[src/rtl/fetch_queue_if.sv]
// Fetch queue bus: PC handshake, instruction memory port, decode port.
// master is the fetch queue side, slave is the surrounding pipeline/memory.
interface fetch_queue_if;
    logic [31:0] pc_in;
    logic        pc_en;
    logic        imem_req;
    logic [31:0] imem_addr;
    logic        imem_gnt;
    logic        imem_rvalid;
    logic [31:0] imem_rdata;
    logic        flush;
    logic        id_valid;
    logic        id_ready;
    logic [31:0] id_instr;
    logic [31:0] id_pc;
    logic        err_spurious;

    modport master (
        input  pc_in, imem_gnt, imem_rvalid, imem_rdata, flush, id_ready,
        output pc_en, imem_req, imem_addr, id_valid, id_instr, id_pc,
               err_spurious
    );

    modport slave (
        output pc_in, imem_gnt, imem_rvalid, imem_rdata, flush, id_ready,
        input  pc_en, imem_req, imem_addr, id_valid, id_instr, id_pc,
               err_spurious
    );
endinterface

[src/rtl/fetch_queue.sv]
// Instruction fetch queue: credit-limited imem requests, in-order tagging,
// flush with stale-response dropping, decode-side valid/ready queue.
module fetch_queue #(
    parameter int DEPTH  = 4,
    parameter int MAX_OS = 2
) (
    input  logic          clk,
    input  logic          rst,
    fetch_queue_if.master bus
);
    localparam int CW = $clog2(DEPTH + 1);
    localparam int QW = $clog2(DEPTH);
    localparam int AW = (MAX_OS > 1) ? $clog2(MAX_OS) : 1;
    localparam logic [CW:0]   DEPTH_C = (CW + 1)'(DEPTH);
    localparam logic [CW:0]   MAXOS_C = (CW + 1)'(MAX_OS);
    localparam logic [AW-1:0] ALAST   = AW'(MAX_OS - 1);

    logic [31:0]   q_instr [DEPTH];
    logic [31:0]   q_pc    [DEPTH];
    logic [31:0]   a_fifo  [MAX_OS];
    logic [QW-1:0] q_rd, q_wr;
    logic [AW-1:0] a_rd, a_wr;
    logic [CW-1:0] occ, os, drop;
    logic          err;

    logic credit_ok, req, accept;
    logic rsp_drop, rsp_live, rsp_spur;
    logic q_push, q_pop, valid;

    function automatic logic [AW-1:0] a_inc(input logic [AW-1:0] p);
        return (p == ALAST) ? '0 : p + 1'b1;
    endfunction

    // Request credits, response classification and queue handshakes.
    always_comb begin
        credit_ok = (({1'b0, os} + {1'b0, drop}) < MAXOS_C)
                 && (({1'b0, occ} + {1'b0, os}) < DEPTH_C);
        req      = !rst && !bus.flush && credit_ok;
        accept   = req && bus.imem_gnt;
        rsp_drop = bus.imem_rvalid && (drop != '0);
        rsp_live = bus.imem_rvalid && (drop == '0) && (os != '0);
        rsp_spur = bus.imem_rvalid && (drop == '0) && (os == '0);
        valid    = !rst && !bus.flush && (occ != '0);
        q_push   = rsp_live && !bus.flush;
        q_pop    = valid && bus.id_ready;
    end

    assign bus.imem_req     = req;
    assign bus.imem_addr    = bus.pc_in;
    assign bus.pc_en        = accept;
    assign bus.id_valid     = valid;
    assign bus.id_instr     = rst ? '0 : q_instr[q_rd];
    assign bus.id_pc        = rst ? '0 : q_pc[q_rd];
    assign bus.err_spurious = err;

    // Counters and pointers; flush moves live outstanding into drop.
    always_ff @(posedge clk or posedge rst) begin
        if (rst) begin
            occ  <= '0;
            os   <= '0;
            drop <= '0;
            q_rd <= '0;
            q_wr <= '0;
            a_rd <= '0;
            a_wr <= '0;
            err  <= 1'b0;
        end else begin
            err <= err | rsp_spur;
            if (bus.flush) begin
                occ  <= '0;
                os   <= '0;
                drop <= drop + os - CW'(rsp_drop | rsp_live);
                q_rd <= '0;
                q_wr <= '0;
                a_rd <= '0;
                a_wr <= '0;
            end else begin
                occ  <= occ + CW'(q_push) - CW'(q_pop);
                os   <= os + CW'(accept) - CW'(rsp_live);
                drop <= drop - CW'(rsp_drop);
                if (q_push) q_wr <= q_wr + 1'b1;
                if (q_pop) q_rd <= q_rd + 1'b1;
                if (accept) a_wr <= a_inc(a_wr);
                if (rsp_live) a_rd <= a_inc(a_rd);
            end
        end
    end

    // Storage: request address tags and tagged instructions.
    always_ff @(posedge clk) begin
        if (accept) a_fifo[a_wr] <= bus.pc_in;
        if (q_push) begin
            q_instr[q_wr] <= bus.imem_rdata;
            q_pc[q_wr]    <= a_fifo[a_rd];
        end
    end
endmodule

[src/flat_wrapper.sv]
// flat-port wrapper written by rule: the top's interface ports become plain ports
module fetch_queue_flat 
#(
    parameter int DEPTH  = 4,
    parameter int MAX_OS = 2
)
  (clk, rst, bus_pc_in, bus_imem_gnt, bus_imem_rvalid, bus_imem_rdata, bus_flush, bus_id_ready, bus_pc_en, bus_imem_req, bus_imem_addr, bus_id_valid, bus_id_instr, bus_id_pc, bus_err_spurious);
  fetch_queue_if bus_i ();
  input  logic clk;
  input  logic rst;
  input wire logic [$bits(bus_i.pc_in)-1:0] bus_pc_in;
  input wire logic [$bits(bus_i.imem_gnt)-1:0] bus_imem_gnt;
  input wire logic [$bits(bus_i.imem_rvalid)-1:0] bus_imem_rvalid;
  input wire logic [$bits(bus_i.imem_rdata)-1:0] bus_imem_rdata;
  input wire logic [$bits(bus_i.flush)-1:0] bus_flush;
  input wire logic [$bits(bus_i.id_ready)-1:0] bus_id_ready;
  output wire logic [$bits(bus_i.pc_en)-1:0] bus_pc_en;
  output wire logic [$bits(bus_i.imem_req)-1:0] bus_imem_req;
  output wire logic [$bits(bus_i.imem_addr)-1:0] bus_imem_addr;
  output wire logic [$bits(bus_i.id_valid)-1:0] bus_id_valid;
  output wire logic [$bits(bus_i.id_instr)-1:0] bus_id_instr;
  output wire logic [$bits(bus_i.id_pc)-1:0] bus_id_pc;
  output wire logic [$bits(bus_i.err_spurious)-1:0] bus_err_spurious;
  assign bus_i.pc_in = bus_pc_in;
  assign bus_i.imem_gnt = bus_imem_gnt;
  assign bus_i.imem_rvalid = bus_imem_rvalid;
  assign bus_i.imem_rdata = bus_imem_rdata;
  assign bus_i.flush = bus_flush;
  assign bus_i.id_ready = bus_id_ready;
  assign bus_pc_en = bus_i.pc_en;
  assign bus_imem_req = bus_i.imem_req;
  assign bus_imem_addr = bus_i.imem_addr;
  assign bus_id_valid = bus_i.id_valid;
  assign bus_id_instr = bus_i.id_instr;
  assign bus_id_pc = bus_i.id_pc;
  assign bus_err_spurious = bus_i.err_spurious;
  fetch_queue #(.DEPTH(DEPTH), .MAX_OS(MAX_OS)) u_core (.clk(clk), .rst(rst), .bus(bus_i));
endmodule
[config.mk]
export PLATFORM = ihp-sg13g2
export DESIGN_NAME = fetch_queue_flat
export DESIGN_NICKNAME = d
export VERILOG_FILES = /design/src/rtl/fetch_queue_if.sv /design/src/rtl/fetch_queue.sv /design/src/flat_wrapper.sv
export SDC_FILE = /design/constraint.sdc
export NUM_CORES = 1
export LEC_CHECK = 0
export CORE_ASPECT_RATIO = 2
export CORE_MARGIN = 24
export CORE_UTILIZATION = 60
export DETAILED_ROUTE_END_ITERATION = 16
export DONT_BUFFER_PORTS = 1
export GPL_TIMING_DRIVEN = 0
export PLACE_DENSITY_LB_ADDON = 0.25
export SKIP_CTS_REPAIR_TIMING = 1
export SLEW_MARGIN = 30
export SYNTH_ARGS = -nofsm -noshare
export SYNTH_HDL_FRONTEND = slang
export SYNTH_SLANG_ARGS = --single-unit
[constraint.sdc]
create_clock -name clk -period 2.76 [get_ports clk]
set_input_delay 0.828 -clock clk [delete_from_list [all_inputs] [get_ports clk]]
set_output_delay 0.828 -clock clk [all_outputs]
set_load 0.005 [all_outputs]
==> impl_metrics.ini, run 1 <==
[worst_hold_path]
holdCritPathClass = reg2reg

[place]
dp_hpwl_mm = 44.14
place_ws_ns = -0.07066
port_buffers = 0
placedCellCount = 1609
place.gp.congestion = 0.5209

[finish]
layout-drive-gt1-share_pct = 8.153
final_common_cell = dfrbpq_1
layout.cells.non_filler = 1668
area_growth_pct = 19.29
final_nets = 1734
final_cell_mix = dfrbpq_1, tiehi, mux2_1
diodes = 0

[global_route]
track_usage_pct = 10.08
grt_max_degree = 11
overflow = 0
antenna_found_initial = 0
grt_pass1_vias = 10643
grt_pass1_wl_mm = 81.95

[die]
n_tap_cell = 0
core_um2 = 47180
die_y_um = 356.9
io_pins = 170
num_rows = 81
die_area_um2 = 72240
die_x_um = 202.4
start_util_pct = 60.67

[logic_synthesis]
synthFlopType = dfrbpq_1
synth_warnings = 1
synthCells = 1209
yosys.area.top_type = dfrbpq_1
synth_top_cell_area_share_pct = 57.51
ys_types = 35
netlist_area_um2 = 28620
yosysSeqAreaShare_pct = 57.51
synth_seq_cells = 336
synth.avg_cell_area_um2 = 23.67
ys_top_cells_by_area = dfrbpq_1, mux2_1, mux4_1, o21ai_1, buf_8

[clock_network]
ctsHtreeMaxLevel = 3
clockRootBuffer = buf_16
numCtsBuffers = 51
cts_tree = built
clock_latency_ns = 0.27
ctsLongestPathBuffers = 3
path_clk_slew_ns = 0.02
cts_sinks = 336

[timing]
timing.setup.tns_ns = 0
slew_headroom_pct = 81.14
finalSetupViolations = 0
layout_setup_ws_ns = 0.1549
period_minus_slack_ns = 2.605
rsz0062_at_grt = false
max_freq_mhz = 383.9
finalHoldViolations = 0
finClkSkew_ns = 0.006304
hold_slack_ns = 0.2828
tightest_slew_ns = 0.4728
drv_fanout = 0
finalMaxSlewViolations = 0
period_share_pct = 94.39

[worst_setup_path]
max_stage_delay_ns = 0.22
crit_slowest_cell = buf_1
cp.required_ns = 1.93
critPathMostFrequentCell = buf_1
worstPathMaxFanout = 8
end_kind = primary output
crit_chain = inv_1, buf_1, buf_4, buf_1, buf_1, and2_1
start_kind = input pin
cp.buffers_inverters = 5
criticalPathCategory = in2out
arrival_ns = 1.78
cp_top_family = buffers and inverters

[pwr]
swShare_pct = 16.89
switchingPower_uw = 2308
p_comb_share_pct = 10.9
p_per_area_nw_per_um2 = 400.2
internal_power_uw = 11350
vdd_ir_drop_max_v = 0.004720
pwr-share-clk_pct = 32.6
seq_power_share_pct = 56.6
leakagePower_uw = 1.063

[drt]
drt-initial-drc-count = 603
post_drt_wl_per_cell_um = 33.22
viasPerCell = 6.062
postRouteAntennaNets = 0
vias = 10111
drtPass1Iterations = 4
route.detailed.drc = 0
wirelength_mm = 55.40

[outcome]
status = complete, no violations

[flow_run]
drv_cap = 0
## metal layers
layer | global-route usage [%] | wire length [um] | vias to the layer above
Metal1 | - | - | 5150
Metal4 | 0.4074 | 2296 | 2
Metal2 | 28.22 | 31930 | 4718
Metal5 | 0 | 5 | -
Metal3 | 13.46 | 21170 | 241
## synth_stat cells (2+ instances only)
cell type and number:
dfrbpq_1 336, mux2_1 192, nand2_1 102, o21ai_1 101, a21oi_1 71, and2_1 65, mux4_1 64, buf_1 60
nor2_1 49, buf_8 36, nor2b_1 35, buf_4 12, xnor2_1 11, buf_2 10, inv_1 9, nor3_1 9
buf_16 8, nand3_1 6, a22oi_1 3, and3_1 3, nand2b_1 3, or2_1 3, a21o_1 2, a221oi_1 2
mux2_2 2, nand3b_1 2, nor4_1 2, nor4_2 2, or3_1 2, xor2_1 2
## state kept, by name, indices dropped and copies added (netlist names)
| signal | cells |
|---|---|
| u_core.a_wr | 1 |
| u_core.os | 3 |
| u_core.occ | 3 |
| u_core.q_wr | 2 |
| u_core.a_fifo | 64 |
| u_core.bus.err_spurious | 1 |
| u_core.q_rd | 2 |
| u_core.drop | 3 |
| u_core.q_pc | 128 |
| u_core.a_rd | 1 |
| u_core.q_instr | 128 |
## cells by family (layout without fill, tap and decap cells)
logic type | count (synthesis) | in the layout | synth area share, %
compound gates | 179 | 179 | 5.756
xor+xnor | 13 | 13 | 0.6593
buf+inv | 135 | 275 | 6.853
flops | 336 | 336 | 57.51
mux | 258 | 258 | 20.83
other cells | 1 | 320 | 0.02536
simple gates | 287 | 287 | 8.362
## layout make-up
type,count,area (um^2)
buffer,126,1912
multi-input combinational,737,10190
timing repair buffer,83,618.7
tie,320,2322
sequential,336,16460
clock buffer,57,2586
inverter,9,48.99
fill,1956,13040
## power groups by stage
| stage | sequential, uW | clock, uW | combinational [uW] |
|---|---|---|---|
| 2_1_floorplan | 7700 | 0 | 1220 |
| 6_report | 7730 | 4450 | 1490 |
| 3_3_place_gp | 7760 | 0 | 1420 |
| 4_1_cts | 7730 | 4470 | 1500 |
| 5_1_grt | 7770 | 4620 | 1650 |
| 3_5_place_dp | 7780 | 0 | 1480 |
## stage by stage
| stage | cell area, um^2 | total power, uW | utilization [%] |
|---|---|---|---|
| after floorplan | 30940 | 8925 | - |
| after global placement | 30940 | 9182 | 65.57 |
| after detailed placement | 31520 | 9264 | 66.82 |
| after CTS | 34110 | 13690 | 72.30 |
| after global routing | 34140 | 14040 | 72.37 |
| final | 34140 | 13660 | 72.37 |
## path summary, 6_finish.rpt
kind / from / end / slack [ns] / depth (start not counted)
min in group asynchronous: rst / u_core.q_rd[0] / 0.98 / 3
worst min-delay path: u_core.q_pc[3][24] / u_core.q_pc[3][24] / 0.28 / 2
worst max-delay path: rst / bus_id_pc[26] / 0.15 / 6
max in group asynchronous: rst / u_core.drop[1] / 1.48 / 4
worst min register to register: u_core.q_pc[3][24] / u_core.q_pc[3][24] / 0.28 / 2
worst max register to register: u_core.drop[0] / u_core.q_pc[0][15] / 0.61 / 12
## worst reg2reg max path: cells and delay by family (launching register included)
kind            cells  stage delay [ns]
simple gates        3             0.54
buf+inv             8             1.18
compound gates      1             0.13
flops               1             0.17
Note: power is estimated with default switching activity, not from simulation.
==> run 2, diff against run 1 <==
--- a/config.mk
+++ b/config.mk
@@ -5,6 +5,7 @@
 export SDC_FILE = /design/constraint.sdc
 export NUM_CORES = 1
 export LEC_CHECK = 0
+export CAP_MARGIN = 0
 export CORE_ASPECT_RATIO = 2
 export CORE_MARGIN = 24
 export CORE_UTILIZATION = 60
==> constraint.sdc (replaced) <==
create_clock -name clk -period 2.76 [get_ports clk]
set_input_delay 0.414 -clock clk [delete_from_list [all_inputs] [get_ports clk]]
set_output_delay 0.414 -clock clk [all_outputs]
set_load 0.005 [all_outputs]
==> run 2 against run 1 <==
Clock skew hardly changed. First-iteration DRC count is 1.5% higher. Global-route usage stayed put. Routed wire length hardly changed. Count of clock-buffer cells in the layout stayed put. Sequential power hardly changed. Die area stayed put. Cell count stayed put.
==> impl_metrics.ini, run 2 (same netlist as run 1, synthesis figures left out) <==
[die]
die_x_um = 202.4
die_y_um = 356.9
io_pins = 170
num_rows = 81
n_tap_cell = 0
die_area_um2 = 72240
core_um2 = 47180
start_util_pct = 60.67

[clock_network]
ctsLongestPathBuffers = 3
ctsHtreeMaxLevel = 3
cts_sinks = 336
numCtsBuffers = 51
clockRootBuffer = buf_16
cts_tree = built
clock_latency_ns = 0.27
path_clk_slew_ns = 0.03

[drt]
post_drt_wl_per_cell_um = 33.25
drt-initial-drc-count = 612
wl_metal2_mm = 31.88
route.detailed.drc = 0
wl_metal4_mm = 2.394
wirelength_mm = 55.45
vias = 10084
drtPass1Iterations = 4
postRouteAntennaNets = 0
metal3_length_mm = 21.17
viasPerCell = 6.046

[timing]
finalHoldViolations = 0
layout_setup_ws_ns = 0.2910
rsz0062_at_grt = false
max_freq_mhz = 405.0
finalMaxSlewViolations = 0
period_minus_slack_ns = 2.469
tightest_slew_ns = 0.4892
finalSetupViolations = 0
period_share_pct = 89.46
timing.setup.tns_ns = 0
drv_fanout = 0
finClkSkew_ns = 0.005893
slew_headroom_pct = 80.49

[place]
dp_hpwl_mm = 44.14
port_buffers = 0
place.gp.congestion = 0.5209
place_ws_ns = 0.3519
placedCellCount = 1609

[worst_setup_path]
r2r_slack_ns = 0.61
r2r_end = u_core.q_pc[0][15]
end_kind = primary output
criticalPathCategory = reg2out
worstPathMaxFanout = 8
cp.required_ns = 2.35
rr_worst_depth = 13
start_kind = flip-flop
arrival_ns = 2.06
r2r-start = u_core.drop[0]

[flow_run]
drv_cap = 0

[finish]
area_growth_pct = 19.23
layout.cells.non_filler = 1668
final_common_cell = dfrbpq_1
largestRegisters = u_core.q_instr (128), u_core.q_pc (128), u_core.a_fifo (64)
diodes = 0
final_cell_mix = dfrbpq_1, tiehi, mux2_1
final_nets = 1734
layout-drive-gt1-share_pct = 7.794

[pwr]
pwr-share-clk_pct = 32.6
p_comb_share_pct = 10.9
leakagePower_uw = 1.064
p_per_area_nw_per_um2 = 400.4
swShare_pct = 16.89
seq_power_share_pct = 56.6
vdd_ir_drop_max_v = 0.004698
internal_power_uw = 11350
switchingPower_uw = 2308

[global_route]
grt_max_degree = 11
track_usage_pct = 10.08
grt_pass1_vias = 10643
antenna_found_initial = 0
grt_pass1_wl_mm = 81.95
overflow = 0

[outcome]
status = complete, no violations

[worst_hold_path]
hold_path.startpoint = bus_pc_in[31]
holdCritPathClass = in2reg
min_to = u_core.a_fifo[1][31]
hold_path_depth = 1
-- run 2: cell count changes in the layout (fill, tap and decap cells not counted) --
cell and delta:
buf_1 +6, buf_2 -5, buf_4 -1
-- run 2: final cells by class --
class	instances	area, um^2
buffer	126	1912
tie	320	2322
timing repair buffer	83	602.4
clock buffer	57	2586
multi-input combinational	737	10190
fill	1953	13050
sequential	336	16460
inverter	9	48.99
-- run 2: power by group through the flow --
stage	Combinational, uW	Clock (uW)	Sequential [uW]
4_1_cts	1500	4470	7730
3_5_place_dp	1480	0	7780
6_report	1490	4450	7730
5_1_grt	1650	4620	7770
3_3_place_gp	1420	0	7760
2_1_floorplan	1220	0	7700
-- run 2: worst max-delay path by stage --
stage	start	end	slack, ns	cells after the start
6_report	u_core.q_rd[0]	bus_id_pc[26]	0.29	7
5_1_grt	u_core.q_rd[0]	bus_id_pc[26]	0.13	7
4_1_cts	u_core.q_rd[0]	bus_id_pc[26]	0.23	7
3_5_place_dp	bus_flush	u_core.q_pc[0][15]	0.35	11
3_3_place_gp	rst	bus_id_instr[28]	1.07	3
2_1_floorplan	u_core.q_rd[0]	bus_id_instr[0]	1.35	5
-- run 2: metrics by stage --
step	total power (uW)	utilization, %	hold slack, ns	instance area (um^2)
floorplan	8925	-	0.2622	30940
global placement	9182	65.57	0.2710	30940
detailed placement	9264	66.82	0.2768	31520
CTS	13690	72.30	0.2270	34110
global route	14040	72.33	0.2201	34120
finish	13660	72.33	0.2702	34120
-- run 2: worst max-delay path, stage by stage (launching register included) --
cell and delay [ns]:
dfrbpq_1 0.16, buf_1 0.09, buf_2 0.13, buf_1 0.34, buf_2 0.22, buf_1 0.39, mux4_1 0.34, and2_1 0.12
-- run 2: metal layers --
metal,GRT usage [%],vias to the layer above,share of wire [%]
Metal1,-,5143,-
Metal2,28.22,4688,57
Metal3,13.46,251,38
Metal4,0.4074,2,4.3
Metal5,0,-,0.0054
==> run 3, diff against run 2 <==
--- a/config.mk
+++ b/config.mk
@@ -8,7 +8,7 @@
 export CAP_MARGIN = 0
 export CORE_ASPECT_RATIO = 2
 export CORE_MARGIN = 24
-export CORE_UTILIZATION = 60
+export CORE_UTILIZATION = 33
 export DETAILED_ROUTE_END_ITERATION = 16
 export DONT_BUFFER_PORTS = 1
 export GPL_TIMING_DRIVEN = 0
==> run 3 against run 2 <==
Clock power rose by 1%. Via count shrank 2.3%. Die area up 65%. First-iteration DRC count fell by 27%. Largest power group unchanged. Flip-flop and latch count unchanged. Global-route usage down 3.1 points. Clock skew about the same. Utilization down 32 points. Worst hold slack worse by 0.0083 ns. Register-to-register slack got worse by 0.09 ns. Non-clock buffer count is the same.
==> impl_metrics.ini, run 3 (same netlist as run 1, synthesis figures left out) <==
[die]
io_pins = 170
start_util_pct = 33.42
num_rows = 109
n_tap_cell = 0
die_x_um = 256.2
die_area_um2 = 119000
core_um2 = 85630
die_y_um = 464.5

[clock_network]
ctsLongestPathBuffers = 3
path_clk_slew_ns = 0.03
cts_tree = built
clockRootBuffer = buf_16
ctsHtreeMaxLevel = 3
numCtsBuffers = 51
clock_latency_ns = 0.28
cts_sinks = 336

[finish]
fin_util_pct = 39.85
layout-drive-gt1-share_pct = 7.914
layout.cells.non_filler = 1668
final_nets = 1734
largestRegisters = u_core.q_instr (128), u_core.q_pc (128), u_core.a_fifo (64)
area_growth_pct = 19.24
final_cell_mix = dfrbpq_1, tiehi, mux2_1
diodes = 0
final_common_cell = dfrbpq_1
fill_cells = 5103

[timing]
finalMaxSlewViolations = 0
finalHoldViolations = 0
rsz0062_at_grt = false
period_share_pct = 86.77
hold_slack_ns = 0.2619
finClkSkew_ns = 0.006101
finalSetupViolations = 0
slew_headroom_pct = 79.96
layout_setup_ws_ns = 0.3651
period_minus_slack_ns = 2.395
max_freq_mhz = 417.6
drv_fanout = 0
tightest_slew_ns = 0.5026

[pwr]
power_uw = 13720
p_per_area_nw_per_um2 = 401.9
leakagePower_uw = 3.437
vdd_ir_drop_max_v = 0.005103

[drt]
routed.top_layer = Metal4
drtPass1Iterations = 4
wl_metal4_um = 928
wl_metal2_mm = 37.12
wirelength_mm = 62.84
metal3_length_mm = 24.79
route.detailed.drc = 0
viasPerCell = 5.909
postRouteAntennaNets = 0
drt-initial-drc-count = 448
post_drt_wl_per_cell_um = 37.67
vias = 9856

[worst_setup_path]
cp.required_ns = 2.35
criticalPathCategory = reg2out
arrival_ns = 1.98
worstPathMaxFanout = 8
start_kind = flip-flop
end_kind = primary output

[global_route]
track_usage_pct = 7.003
grt_pass1_wl_mm = 90.71
overflow = 0
antenna_found_initial = 0
grt_max_degree = 11
grt_pass1_vias = 10794

[outcome]
status = complete, no violations

[place]
placedCellCount = 1610
place.gp.congestion = 0.5101
port_buffers = 0
dp_hpwl_mm = 50.11
place_ws_ns = 0.3507

[flow_run]
drv_cap = 0

[worst_hold_path]
holdCritPathClass = in2reg
-- run 3: stage by stage --
| stage | TNS, ns | instance area [um^2] |
|---|---|---|
| 5_1_grt | 0 | 34130 |
| 3_3_place_gp | 0 | 30940 |
| 3_5_place_dp | 0 | 31530 |
| 6_report | 0 | 34130 |
| 2_1_floorplan | 0 | 30940 |
| 4_1_cts | -0.00006772 | 34120 |
-- run 3: area by class of cell --
cell class | count | area (um^2) | area share, %
flip-flops and latches | 336 | 16460 | 48.23
multi-input cells | 737 | 10190 | 29.86
clock buffers | 57 | 2586 | 7.576
tie cells | 320 | 2322 | 6.805
plain buffers | 126 | 1912 | 5.604
repair buffers | 83 | 606.0 | 1.776
inverters | 9 | 48.99 | 0.1435
-- run 3: worst max-delay path: stages (launching register included) --
cell      delay (ns)
dfrbpq_1        0.17
buf_1           0.10
buf_2           0.16
buf_2           0.25
buf_2           0.18
buf_1           0.39
mux4_1          0.34
and2_1          0.11
-- run 3: worst paths after layout --
path	slack, ns	depth (start not counted)	startpoint	endpoint
max	0.37	7	u_core.q_rd[0]	bus_id_instr[9]
min	0.26	1	bus_imem_rdata[25]	u_core.q_instr[2][25]
max reg2reg	0.52	13	u_core.drop[0]	u_core.q_pc[0][19]
min reg2reg	0.28	2	u_core.q_pc[2][7]	u_core.q_pc[2][7]
max in group asynchronous	1.72	5	rst	u_core.q_rd[1]
min in group asynchronous	0.72	4	rst	u_core.q_wr[1]
-- run 3: power by group --
group          total (uW)  switching, uW  internal [uW]
Combinational        1490            655            838
Sequential           7720            205           7520
Clock                4500           1500           3000
Total               13700           2360          11400
-- run 3: routing by layer --
layer | global-route usage (%) | vias to the layer above
Metal1 | - | 5155
Metal2 | 19.03 | 4590
Metal4 | 0.09031 | 0
Metal5 | 0 | -
Metal3 | 9.825 | 111
